File: config.mk
export PLATFORM = ihp-sg13g2
export DESIGN_NAME = bc_game_ctrl
export DESIGN_NICKNAME = d
export VERILOG_FILES = /design/src/rtl/bc_pkg.sv /design/src/rtl/bc_scorer.sv /design/src/rtl/bc_game_ctrl.sv
export SDC_FILE = /design/constraint.sdc
export NUM_CORES = 1
export LEC_CHECK = 0
export CAP_MARGIN = 25
export CELL_PAD_IN_SITES_DETAIL_PLACEMENT = 0
export CELL_PAD_IN_SITES_GLOBAL_PLACEMENT = 1
export CORE_MARGIN = 20
export CORE_UTILIZATION = 52
export CTS_CLUSTER_SIZE = 7
export DETAILED_ROUTE_END_ITERATION = 8
export DONT_BUFFER_PORTS = 1
export GPL_ROUTABILITY_DRIVEN = 0
export GPL_TIMING_DRIVEN = 0
export PLACE_DENSITY = 0.94
export SLEW_MARGIN = 20
export SYNTH_ARGS = -nofsm -noshare
export SYNTH_HDL_FRONTEND = slang
export SYNTH_HIERARCHICAL = 1
export SYNTH_SLANG_ARGS = --single-unit
File: constraint.sdc
create_clock -name clk -period 2.8 [get_ports clk]
set_input_delay 0.42 -clock clk [delete_from_list [all_inputs] [get_ports clk]]
set_output_delay 0.42 -clock clk [all_outputs]
set_load 0.05 [all_outputs]
File: src/rtl/bc_pkg.sv
// Shared types and constants for the bulls-and-cows game controller.
package bc_pkg;

    localparam int unsigned DIGIT_W    = 3;
    localparam int unsigned NUM_DIGITS = 4;
    localparam int unsigned CODE_W     = DIGIT_W * NUM_DIGITS;

    // Codes are visible on the state port, so they are pinned explicitly.
    typedef enum logic [2:0] {
        WAIT_SECRET = 3'd0,
        CHK_SECRET  = 3'd1,
        WAIT_GUESS  = 3'd2,
        CHK_GUESS   = 3'd3,
        SCORE       = 3'd4,
        WIN         = 3'd5,
        LOSE        = 3'd6
    } bc_state_e;

endpackage

File: src/rtl/bc_scorer.sv
// Combinational bulls/cows counter plus repeated-digit check on the guess.
module bc_scorer
    import bc_pkg::*;
(
    input  logic [CODE_W-1:0] guess,
    input  logic [CODE_W-1:0] secret,
    output logic [2:0]        bulls,
    output logic [2:0]        cows,
    output logic              distinct
);

    // Pairwise digit comparison; cows are only meaningful when both codes are distinct.
    always_comb begin
        bulls    = '0;
        cows     = '0;
        distinct = 1'b1;
        for (int i = 0; i < NUM_DIGITS; i++) begin
            if (guess[i*DIGIT_W +: DIGIT_W] == secret[i*DIGIT_W +: DIGIT_W]) begin
                bulls = bulls + 3'd1;
            end
            for (int j = 0; j < NUM_DIGITS; j++) begin
                if (j != i) begin
                    if (guess[i*DIGIT_W +: DIGIT_W] == secret[j*DIGIT_W +: DIGIT_W]) begin
                        cows = cows + 3'd1;
                    end
                    if (j > i && guess[i*DIGIT_W +: DIGIT_W] == guess[j*DIGIT_W +: DIGIT_W]) begin
                        distinct = 1'b0;
                    end
                end
            end
        end
    end

endmodule

File: src/rtl/bc_game_ctrl.sv
// Bulls-and-cows game controller: secret entry, guess scoring, win/lose.
// Optional attempt limit (LOSE state) is compiled in with BC_ATTEMPT_LIMIT_EN.
module bc_game_ctrl
    import bc_pkg::*;
#(
    parameter int unsigned MAX_ATTEMPTS = 10
) (
    input  logic              clk,
    input  logic              rst_n,
    input  logic [CODE_W-1:0] digits,
    input  logic              save,
    output logic [2:0]        state,
    output logic [2:0]        bulls,
    output logic [2:0]        cows,
    output logic [3:0]        attempts,
    output logic              result_valid,
    output logic              err,
    output logic              win,
    output logic              lose
);

    if (MAX_ATTEMPTS < 1 || MAX_ATTEMPTS > 15) begin : g_bad_max_attempts
        $error("MAX_ATTEMPTS must be in 1..15");
    end

    bc_state_e         state_q, state_d;
    logic [CODE_W-1:0] cand_q, cand_d;
    logic [CODE_W-1:0] secret_q, secret_d;
    logic [2:0]        bulls_q, bulls_d;
    logic [2:0]        cows_q, cows_d;
    logic [3:0]        attempts_q, attempts_d;
    logic              rv_q, rv_d;
    logic              err_q, err_d;

    logic [2:0]        sc_bulls;
    logic [2:0]        sc_cows;
    logic              sc_distinct;
    logic [3:0]        attempts_inc;
    logic              limit_hit;

    bc_scorer u_scorer (
        .guess    (cand_q),
        .secret   (secret_q),
        .bulls    (sc_bulls),
        .cows     (sc_cows),
        .distinct (sc_distinct)
    );

    // Saturating increment: attempts sticks at 15.
    assign attempts_inc = (attempts_q == 4'hF) ? 4'hF : attempts_q + 4'd1;

`ifdef BC_ATTEMPT_LIMIT_EN
    assign limit_hit = (attempts_inc == 4'(MAX_ATTEMPTS));
`else
    assign limit_hit = 1'b0;
`endif

    // State and datapath registers.
    always_ff @(posedge clk or negedge rst_n) begin
        if (!rst_n) begin
            state_q    <= WAIT_SECRET;
            cand_q     <= '0;
            secret_q   <= '0;
            bulls_q    <= '0;
            cows_q     <= '0;
            attempts_q <= '0;
            rv_q       <= 1'b0;
            err_q      <= 1'b0;
        end else begin
            state_q    <= state_d;
            cand_q     <= cand_d;
            secret_q   <= secret_d;
            bulls_q    <= bulls_d;
            cows_q     <= cows_d;
            attempts_q <= attempts_d;
            rv_q       <= rv_d;
            err_q      <= err_d;
        end
    end

    // Next-state and datapath updates; save is ignored outside the WAIT/end states.
    always_comb begin
        state_d    = state_q;
        cand_d     = cand_q;
        secret_d   = secret_q;
        bulls_d    = bulls_q;
        cows_d     = cows_q;
        attempts_d = attempts_q;
        rv_d       = 1'b0;
        err_d      = err_q;

        unique case (state_q)
            WAIT_SECRET: begin
                if (save) begin
                    cand_d  = digits;
                    err_d   = 1'b0;
                    state_d = CHK_SECRET;
                end
            end
            CHK_SECRET: begin
                if (sc_distinct) begin
                    secret_d = cand_q;
                    state_d  = WAIT_GUESS;
                end else begin
                    err_d   = 1'b1;
                    state_d = WAIT_SECRET;
                end
            end
            WAIT_GUESS: begin
                if (save) begin
                    cand_d  = digits;
                    err_d   = 1'b0;
                    state_d = CHK_GUESS;
                end
            end
            CHK_GUESS: begin
                if (sc_distinct) begin
                    state_d = SCORE;
                end else begin
                    err_d   = 1'b1;
                    state_d = WAIT_GUESS;
                end
            end
            SCORE: begin
                bulls_d    = sc_bulls;
                cows_d     = sc_cows;
                rv_d       = 1'b1;
                attempts_d = attempts_inc;
                if (sc_bulls == 3'(NUM_DIGITS)) begin
                    state_d = WIN;
                end else if (limit_hit) begin
                    state_d = LOSE;
                end else begin
                    state_d = WAIT_GUESS;
                end
            end
            WIN, LOSE: begin
                if (save) begin
                    attempts_d = '0;
                    bulls_d    = '0;
                    cows_d     = '0;
                    err_d      = 1'b0;
                    state_d    = WAIT_SECRET;
                end
            end
            default: state_d = WAIT_SECRET;
        endcase
    end

    assign state        = state_q;
    assign bulls        = bulls_q;
    assign cows         = cows_q;
    assign attempts     = attempts_q;
    assign result_valid = rv_q;
    assign err          = err_q;
    assign win          = (state_q == WIN);
    assign lose         = (state_q == LOSE);

endmodule

==> summary.md, run 1 <==
| Metric | Value |
|---|---|
| Outcome | completed |
| IO Pins | 32 |
| Worst path max stage delay | 270 ps |
| Seq/Total Area, Yosys | 0.325 |
| Mean Syn Cell Area | about 16 um^2 |
| Max-Cap Viols | 0 |
| Startpoint Class | flop |
| CTS Hold Bufs | 0 |
| Post-synthesis mux area share | 0.0844 |
| Max-fanout violation count | 0 |
| R2R setup slack | 440 ps |
| Syn Inst Count | 363 |
| Crit path required time | just under 3000 ps |
| Compound-gate portion of the synthesized area | 0.0942 |
| Largest net degree at the start of global routing | 40 |
| Post-Syn Nets | 378 |
| Fin crit period | 2360 ps |
| # setup viols final | 0 |
| Synth Cell Area | 5890 um^2 |
| First-pass GRT wire length | around 16 mm |
| Die width | roughly 150 um |
| CTS tree | done |
| Area leader, netlist | dfrbpq_1 |
| Initial DRT Pass Iterations | 4 |
| Slew Viols, Final | 0 |
| Area grow syn2layout | 3.42% |
| DRC | 0 |
| Worst reg2reg path depth | 15 |
| CTS resizes | 0 |
| XOR/XNOR Fraction of Synth Area | 0.210 |
| R2R Path Start | cand_q[5] |
| Clk Latency, worst-skew pair | about 230 ps |
| Primary FF master, synth | dfrbpq_1 |
| WP buf/inv | 4 |
| Setup Skew | 7.37 ps |
| FP Rows | 27 |
| Kind of critical path | flop to flop |
| Fill count | 601 |
| Core area | 10800 um^2 |
| Post-CTS Setup Repair Bufs | 0 |
| Critical Path Fanout Max | 8 |
| Hpwl dp | 7.53 mm |
| F_max | 0.424 GHz |
| Setup TNS | 0 ps |
| Yosys warns | 4 |
| Arrival @ worst endpoint | roughly 2500 ps |
| Initial antenna violation count | 0 |
| Worst-path cell chain | buf_16, xnor2_1, and3_1, buf_8, buf_1, xnor2_1, xnor2_1, xnor2_1, xnor2_1, mux2_2, nand4_1, nor2_2, xor2_1, inv_1, o21ai_1 |
| Main combinational cell family by area after synthesis | XOR/XNOR gates |
| Share of the synthesized area in the top cell type | 0.325 |
| Wire per inst | approximately 25 um |
| Register area | 1910 um^2 |
| Clock Path Buffers | 2 |
| Die Footprint | approximately 21000 um^2 |
| Simple logic cell fraction of the synthesized area | 0.190 |
| Starting Density | 0.544 |
| Vias per cell | 6.58 |
| Worst-margin pin slew | 493 ps |
| CP endpoint kind | flop |
| HP Class | primary input to async pin |
| H-Tree Level Count | 3 |
| Share of cells above drive strength 1 | 0.113 |
| Worst-path clk slew | 40 ps |
| CP most frequent cell | xnor2_1 |
| Final antenna-violating net count | 0 |
| Rel. slew slack | 0.803 |
| Synth cell types | 38 |
| Slowest CP cell | xnor2_1 |
| Gr usage total | 0.0637 |
| Chip Height | 146 um |
| Ranking of synthesized cells by area | dfrbpq_1 32%, xnor2_1 14%, xor2_1 7.4% |
| Nets | 398 |
| Post-synthesis sequential element count | 39 |
| Port buffer count | 0 |
| Delay-heaviest family, CP | XOR/XNOR gates |
| Hold Fails Final Rpt | 0 |
| Clock sink count | 39 |
| Gr ovfl total | 0 |
| Reg-to-Reg End | cows[1] |
| Initial DRC Count | 162 |
| Total CTS buffers | 9 |
| RSZ-0062 raised after global routing | false |
| Final period util | 0.842 |
| Area of the multi-input gates | 3400 um^2 |
| Antenna cells | 0 |
| Tap Count | 0 |
| WL final | ~9.7 mm |
| Via count | around 2500 |
| CTS root buf | buf_4 |
| Vias in the first global route | 2568 |
==> area by class of cell <==
type,instances,share of cell area
Clock buffer,9,0.0215
Timing Repair Buffer,9,0.0107
Multi-Input combinational cell,283,0.559
Sequential cell,39,0.314
Clock inverter,1,0.000894
Inverter,16,0.0164
Buffer,25,0.0778
==> metal layers <==
layer   GRT usage  routed length [um]  vias up
Metal1          -                   -     1301
Metal2      0.170                5430     1165
Metal3     0.0943                4020       49
Metal4          0                 235        0
Metal5          0                   0        -
==> Yosys cell counts, drive strengths merged, types with 6 or more instances <==
master / number
xnor2: 55
dfrbpq: 39
xor2: 30
mux2: 27
buf: 25
o21ai: 22
nand2: 18
nand3: 18
nor3: 17
inv: 16
nor2: 16
nand2b: 12
a21oi: 11
a22oi: 10
a21o: 7
nor2b: 7
and3: 6
==> metrics by stage <==
stage          utilization  area, um^2  std cells  worst slack (ps)  hold WS, ps
4_1_cts              0.562        6090        382               430          295
2_1_floorplan            -        5890        363               848          307
6_report             0.562        6090        382               442          293
3_3_place_gp         0.544        5890        363               635          316
3_5_place_dp         0.550        5950        372               453          323
5_1_grt              0.562        6090        382               190          275
==> cell families (layout without fill, tap and decap cells) <==
kind of cell / Yosys count / after routing
mux: 27 / 27
simple gates: 117 / 117
flops: 39 / 39
xor+xnor: 85 / 85
buf+inv: 41 / 60
compound gates: 54 / 54
==> worst max path at each step <==
stage              start  endpoint  slack (ps)  cells past startpoint
3_5_place_dp   cand_q[5]   cows[1]         450                     15
3_3_place_gp   cand_q[5]   cows[1]         630                     14
6_report       cand_q[5]   cows[1]         440                     15
4_1_cts        cand_q[5]   cows[1]         430                     15
2_1_floorplan  cand_q[3]   cows[1]         850                     14
5_1_grt        cand_q[5]   cows[1]         190                     15
==> placed cells by master (no fill, tap or decap) <==
cell       n
a21oi_1   11
nand2b_1  11
buf_8     10
inv_8      1
nand3_1   18
or2_1      3
or3_1      1
a21o_1     7
o21ai_1   22
nor4_1     4
buf_16     3
buf_2      4
or4_2      1
nand2_1   18
nor3_1    13
nor3_2     4
and2_1     4
mux2_2     4
inv_1     16
a221oi_1   4
a22oi_1   10
buf_4     10
xor2_1    30
nor2b_1    6
nor2_2     1
and4_1     1
or2_2      2
nand2b_2   1
buf_1     16
xnor2_1   55
nor2b_2    1
nor4_2     1
and3_1     6
nand3b_1   2
nor2_1    15
mux2_1    23
nand4_1    4
dfrbpq_1  39
==> state kept, by name (all words and copies together) (netlist names) <==
| name | flops |
|---|---|
| bulls | 3 |
| state | 3 |
| attempts | 4 |
| secret_q | 12 |
| cand_q | 12 |
| err | 1 |
| result_valid | 1 |
| cows | 3 |
Power of run 1 is left out: the tool's default activity adds up to more than one toggle a clock period on the data nets, which glitch-free logic cannot reach.
==> inputs of run 2 (changes only) <==
clock period = 2.5 ns   (was 2.8 ns; I/O delays follow)
==> run 2 against run 1 <==
Compared with the run above: utilization is 0.18 points higher; non-clock buffer count is 2 higher; die area stayed put; sequential share of layout area is 0.10 points lower; cell area is 0.33% higher; global-route usage stayed put; sequential cell count stayed put; highest routed layer unchanged; setup slack worse by 190 ps; first-iteration DRC count is 11% lower; critical path depth is 1 higher; final cell count is 0.52% higher; fmax is 4.9% higher.
==> summary.md, run 2 (synthesis gave the netlist of run 1 again) <==
| Metric | Value |
|---|---|
| Outcome | completed |
| DR WL Metal4 | 246 um |
| Worst-margin pin slew | 490 ps |
| Initial antenna violation count | 0 |
| FP Rows | 27 |
| IO Pins | 32 |
| Initial DRT Pass Iterations | 4 |
| Max-fanout violation count | 0 |
| Tap Count | 0 |
| Max-Cap Viols | 0 |
| CTS tree | done |
| Hpwl dp | between 7 and 8 mm |
| Gr usage total | 0.0637 |
| First-pass GRT wire length | 15.9 mm |
| WL Metal2 | between 5 and 6 mm |
| Final antenna-violating net count | 0 |
| Setup Skew | 7.18 ps |
| Port buffer count | 0 |
| Initial DRC Count | 144 |
| Arrival @ worst endpoint | 2340 ps |
| WL final | 9.72 mm |
| F_max | 0.445 GHz |
| Worst-path clk slew | about 40 ps |
| Die Footprint | 21400 um^2 |
| Clk Latency, worst-skew pair | approximately 220 ps |
| Crit path required time | 2590 ps |
| Commonest non-fill, non-tap cell in the layout | xnor2_1 |
| Area grow syn2layout | 3.76% |
| Core area | 10800 um^2 |
| Fin crit period | about 2200 ps |
| Metal3 wire length | 4.00 mm |
| Setup ws final | 252 ps |
| Slew Viols, Final | 0 |
| Nets | 400 |
| Share of cells above drive strength 1 | 0.120 |
| Reg-to-Reg End | cows[1] |
| Vias in the first global route | between 2000 and 3000 |
| Wire per inst | 25.3 um |
| Core Util, Final | 0.564 |
| R2R Path Start | cand_q[5] |
| HP Class | primary input to async pin |
| Clock sink count | 39 |
| Kind of critical path | flop to flop |
| Total CTS buffers | 9 |
| DRC | 0 |
| H-Tree Level Count | 3 |
| Rel. slew slack | 0.805 |
| Final period util | 0.899 |
| Hold Fails Final Rpt | 0 |
| Vias per cell | 6.45 |
| # setup viols final | 0 |
| Largest net degree at the start of global routing | 40 |
| Chip Height | 146 um |
| CP endpoint kind | flop |
| Via count | 2478 |
| Startpoint Class | flop |
| Post-route insts no fill | 384 |
| Antenna cells | 0 |
| Most frequent cells in the layout | 55 x xnor2_1, 39 x dfrbpq_1, 30 x xor2_1 |
| Die width | 146 um |
| CTS Hold Bufs | 0 |
| R2R setup slack | 250 ps |
| Starting Density | 0.544 |
| Critical Path Fanout Max | 8 |
| CTS root buf | buf_4 |
| Setup TNS | 0 ps |
| DR top layer | Metal4 |
| Dpl ws | around 150 ps |
| Gr ovfl total | 0 |
| Placed cell count | 372 |
| Clock Path Buffers | 2 |
| Worst reg2reg path depth | 16 |
| RSZ-0062 raised after global routing | false |
## run 2: cell types whose count changed in the layout (fill, tap and decap cells not counted)
cell / change
buf_1: -1
buf_2: +3
## run 2: metrics by stage
step / area [um^2] / hold WS [ps]
final: 6110 / 250
after CTS: 6090 / 250
after global placement: 5890 / 316
after global routing: 6110 / 230
after detailed placement: 5950 / 323
after floorplan: 5890 / 307
## run 2: layer usage
metal / global-route usage / vias to the layer above
Metal1: - / 1305
Metal2: 0.170 / 1127
Metal3: 0.0943 / 46
Metal4: 0 / 0
Metal5: 0 / -
## run 2: worst max-delay path, cell delays in order, from the launching register on
cell	delay, ps
dfrbpq_1	250
buf_16	110
xnor2_1	100
and3_1	160
buf_8	80
buf_2	110
xnor2_1	110
xnor2_1	140
xnor2_1	230
xnor2_1	140
buf_2	130
mux2_1	110
nand4_1	140
nor2_2	80
xor2_1	110
inv_1	40
o21ai_1	80
## run 2: layout make-up
class / count / area [um^2]
inverters: 16 / 99.8
flip-flops and latches: 39 / 1910
plain buffers: 25 / 474
clock inverters: 1 / 5.44
fillers: 602 / 4720
multi-input cells: 283 / 3400
clock buffers: 9 / 131
repair buffers: 11 / 85.3
## run 2: worst max-delay path by stage
stage                     startpoint       to  slack [ps]  depth (start not counted)
final                      cand_q[5]  cows[1]         250                         16
after global routing       cand_q[5]  cows[1]          60                         16
after CTS                  cand_q[5]  cows[1]         130                         15
after detailed placement   cand_q[5]  cows[1]         150                         15
after global placement     cand_q[5]  cows[1]         330                         14
after floorplan            cand_q[3]  cows[1]         550                         14
## run 2: repair_timing
action	4_1_cts	5_1_grt
setup buffers	0	2
gates resized for setup	0	1
endpoints found under the setup margin	0	2
Power of run 2 is left out for the same reason.
==> inputs of run 3 (changes only) <==
CORE_UTILIZATION = 55   (was 52)
PLACE_DENSITY = 0.95   (was 0.94)
clock period = 2.65 ns   (was 2.5 ns; I/O delays follow)
==> run 3 against run 2 <==
Compared with the run above: clock skew increased by 1.7 ps; highest routed layer is now Metal5; sequential share of layout area increased by 0.10 points; hold slack improved by 20 ps; first-iteration DRC count increased by 17%; sequential cell count unchanged; critical endpoint unchanged; wire length increased by 1.7%; critical path type unchanged; cell area decreased by 0.33%; final cell count decreased by 0.52%; global-route usage increased by 0.55 points.
==> summary.md, run 3 (synthesis gave the netlist of run 1 again) <==
| Metric | Value |
|---|---|
| Outcome | completed |
| Startpoint Class | flop |
| Total CTS buffers | 9 |
| Gr ovfl total | 0 |
| Fin area | 6090 um^2 |
| IO Pins | 32 |
| Core Util, Final | 0.600 |
| DR top layer | Metal5 |
| Reg-to-Reg End | cows[1] |
| FP Rows | 26 |
| Hpwl dp | 7.51 mm |
| Nets | 398 |
| Vias per cell | around 6.5 |
| Max-Cap Viols | 0 |
| Final antenna-violating net count | 0 |
| Initial antenna violation count | 0 |
| Starting Density | 0.581 |
| Rel. slew slack | 0.811 |
| Commonest non-fill, non-tap cell in the layout | xnor2_1 |
| CTS Hold Bufs | 0 |
| R2R setup slack | 250 ps |
| HP Class | primary input to async pin |
| Area grow syn2layout | 3.42% |
| Largest net degree at the start of global routing | 40 |
| Share of cells above drive strength 1 | 0.113 |
| Clock Path Buffers | 2 |
| Port buffer count | 0 |
| Setup TNS | 0 ps |
| DRC | 0 |
| Via count | 2488 |
| Worst-margin pin slew | 475 ps |
| Metal3 wire length | 4.02 mm |
| Worst setup path end | cows[1] |
| Wire per inst | roughly 26 um |
| Setup Skew | 8.92 ps |
| Max-fanout violation count | 0 |
| F_max | roughly 0.42 GHz |
| Initial DRC Count | ~170 |
| Worst reg2reg path depth | 15 |
| Fill count | about 540 |
| CTS resizes | 0 |
| Placed inst area | 5950 um^2 |
| # setup viols final | 0 |
| Core area | 10100 um^2 |
| Final period util | 0.904 |
| DR WL Metal4 | 336 um |
| Die width | 143 um |
| Slew Viols, Final | 0 |
| CP startpoint | cand_q[3] |
| Post-route insts no fill | 382 |
| Initial DRT Pass Iterations | 4 |
| First-pass GRT wire length | between 15 and 20 mm |
| R2R Path Start | cand_q[3] |
| Arrival @ worst endpoint | 2490 ps |
| Vias in the first global route | 2554 |
| Fin crit period | between 2000 and 2500 ps |
| Hold Fails Final Rpt | 0 |
| Antenna cells | 0 |
| Post-CTS Setup Repair Bufs | 0 |
| Kind of critical path | flop to flop |
| WL final | 9.89 mm |
| Chip Height | 143 um |
| WL Metal2 | 5.52 mm |
| Clk Latency, worst-skew pair | 230 ps |
| Critical Path Fanout Max | 8 |
| CTS root buf | buf_4 |
| Worst-path clk slew | 40 ps |
| Clock sink count | 39 |
| CTS tree | done |
| CP endpoint kind | flop |
| Die Footprint | slightly above 20000 um^2 |
| Most frequent cells in the layout | 55 x xnor2_1, 39 x dfrbpq_1, 30 x xor2_1 |
| Gr usage total | 0.0693 |
| H-Tree Level Count | 3 |
| Crit path required time | 2750 ps |
| Tap Count | 0 |
| RSZ-0062 raised after global routing | false |
| Placed cell count | 372 |
## run 3: how the worst min path moves through the flow
stage,slack [ps],endpoint,cells after the start,start
5_1_grt,260,secret_q[7],0,rst_n
3_5_place_dp,320,secret_q[10],1,cand_q[10]
2_1_floorplan,310,secret_q[10],1,cand_q[10]
6_report,270,secret_q[7],0,rst_n
4_1_cts,270,secret_q[7],0,rst_n
3_3_place_gp,320,secret_q[9],1,cand_q[9]
## run 3: layer usage
metal,vias up,GRT usage
Metal1,1298,-
Metal2,1123,0.187
Metal3,65,0.100
Metal4,2,0.000460
Metal5,-,0
## run 3: cell type report
cell class	count	area, um^2	area share
clock inverters	1	5.44	0.000894
plain buffers	25	474	0.0778
multi-input cells	283	3400	0.559
flip-flops and latches	39	1910	0.314
inverters	16	99.8	0.0164
clock buffers	9	131	0.0215
repair buffers	9	65.3	0.0107
## run 3: metrics by stage
step	hold slack, ps	setup slack [ps]
after global routing	256	37.4
after floorplan	307	698
final	270	254
after CTS	273	254
after detailed placement	324	276
after global placement	316	493
## run 3: critical path, stage by stage (launching register included)
cell and delay [ps]:
dfrbpq_1 260, buf_16 120, xnor2_1 90, and3_1 160, buf_8 80, buf_1 150, xnor2_1 130, xnor2_1 160
xnor2_1 230, xnor2_1 270, mux2_2 170, nand4_1 130, nor2_2 80, xor2_1 110, inv_1 40, o21ai_1 80
Power of run 3 is left out for the same reason.
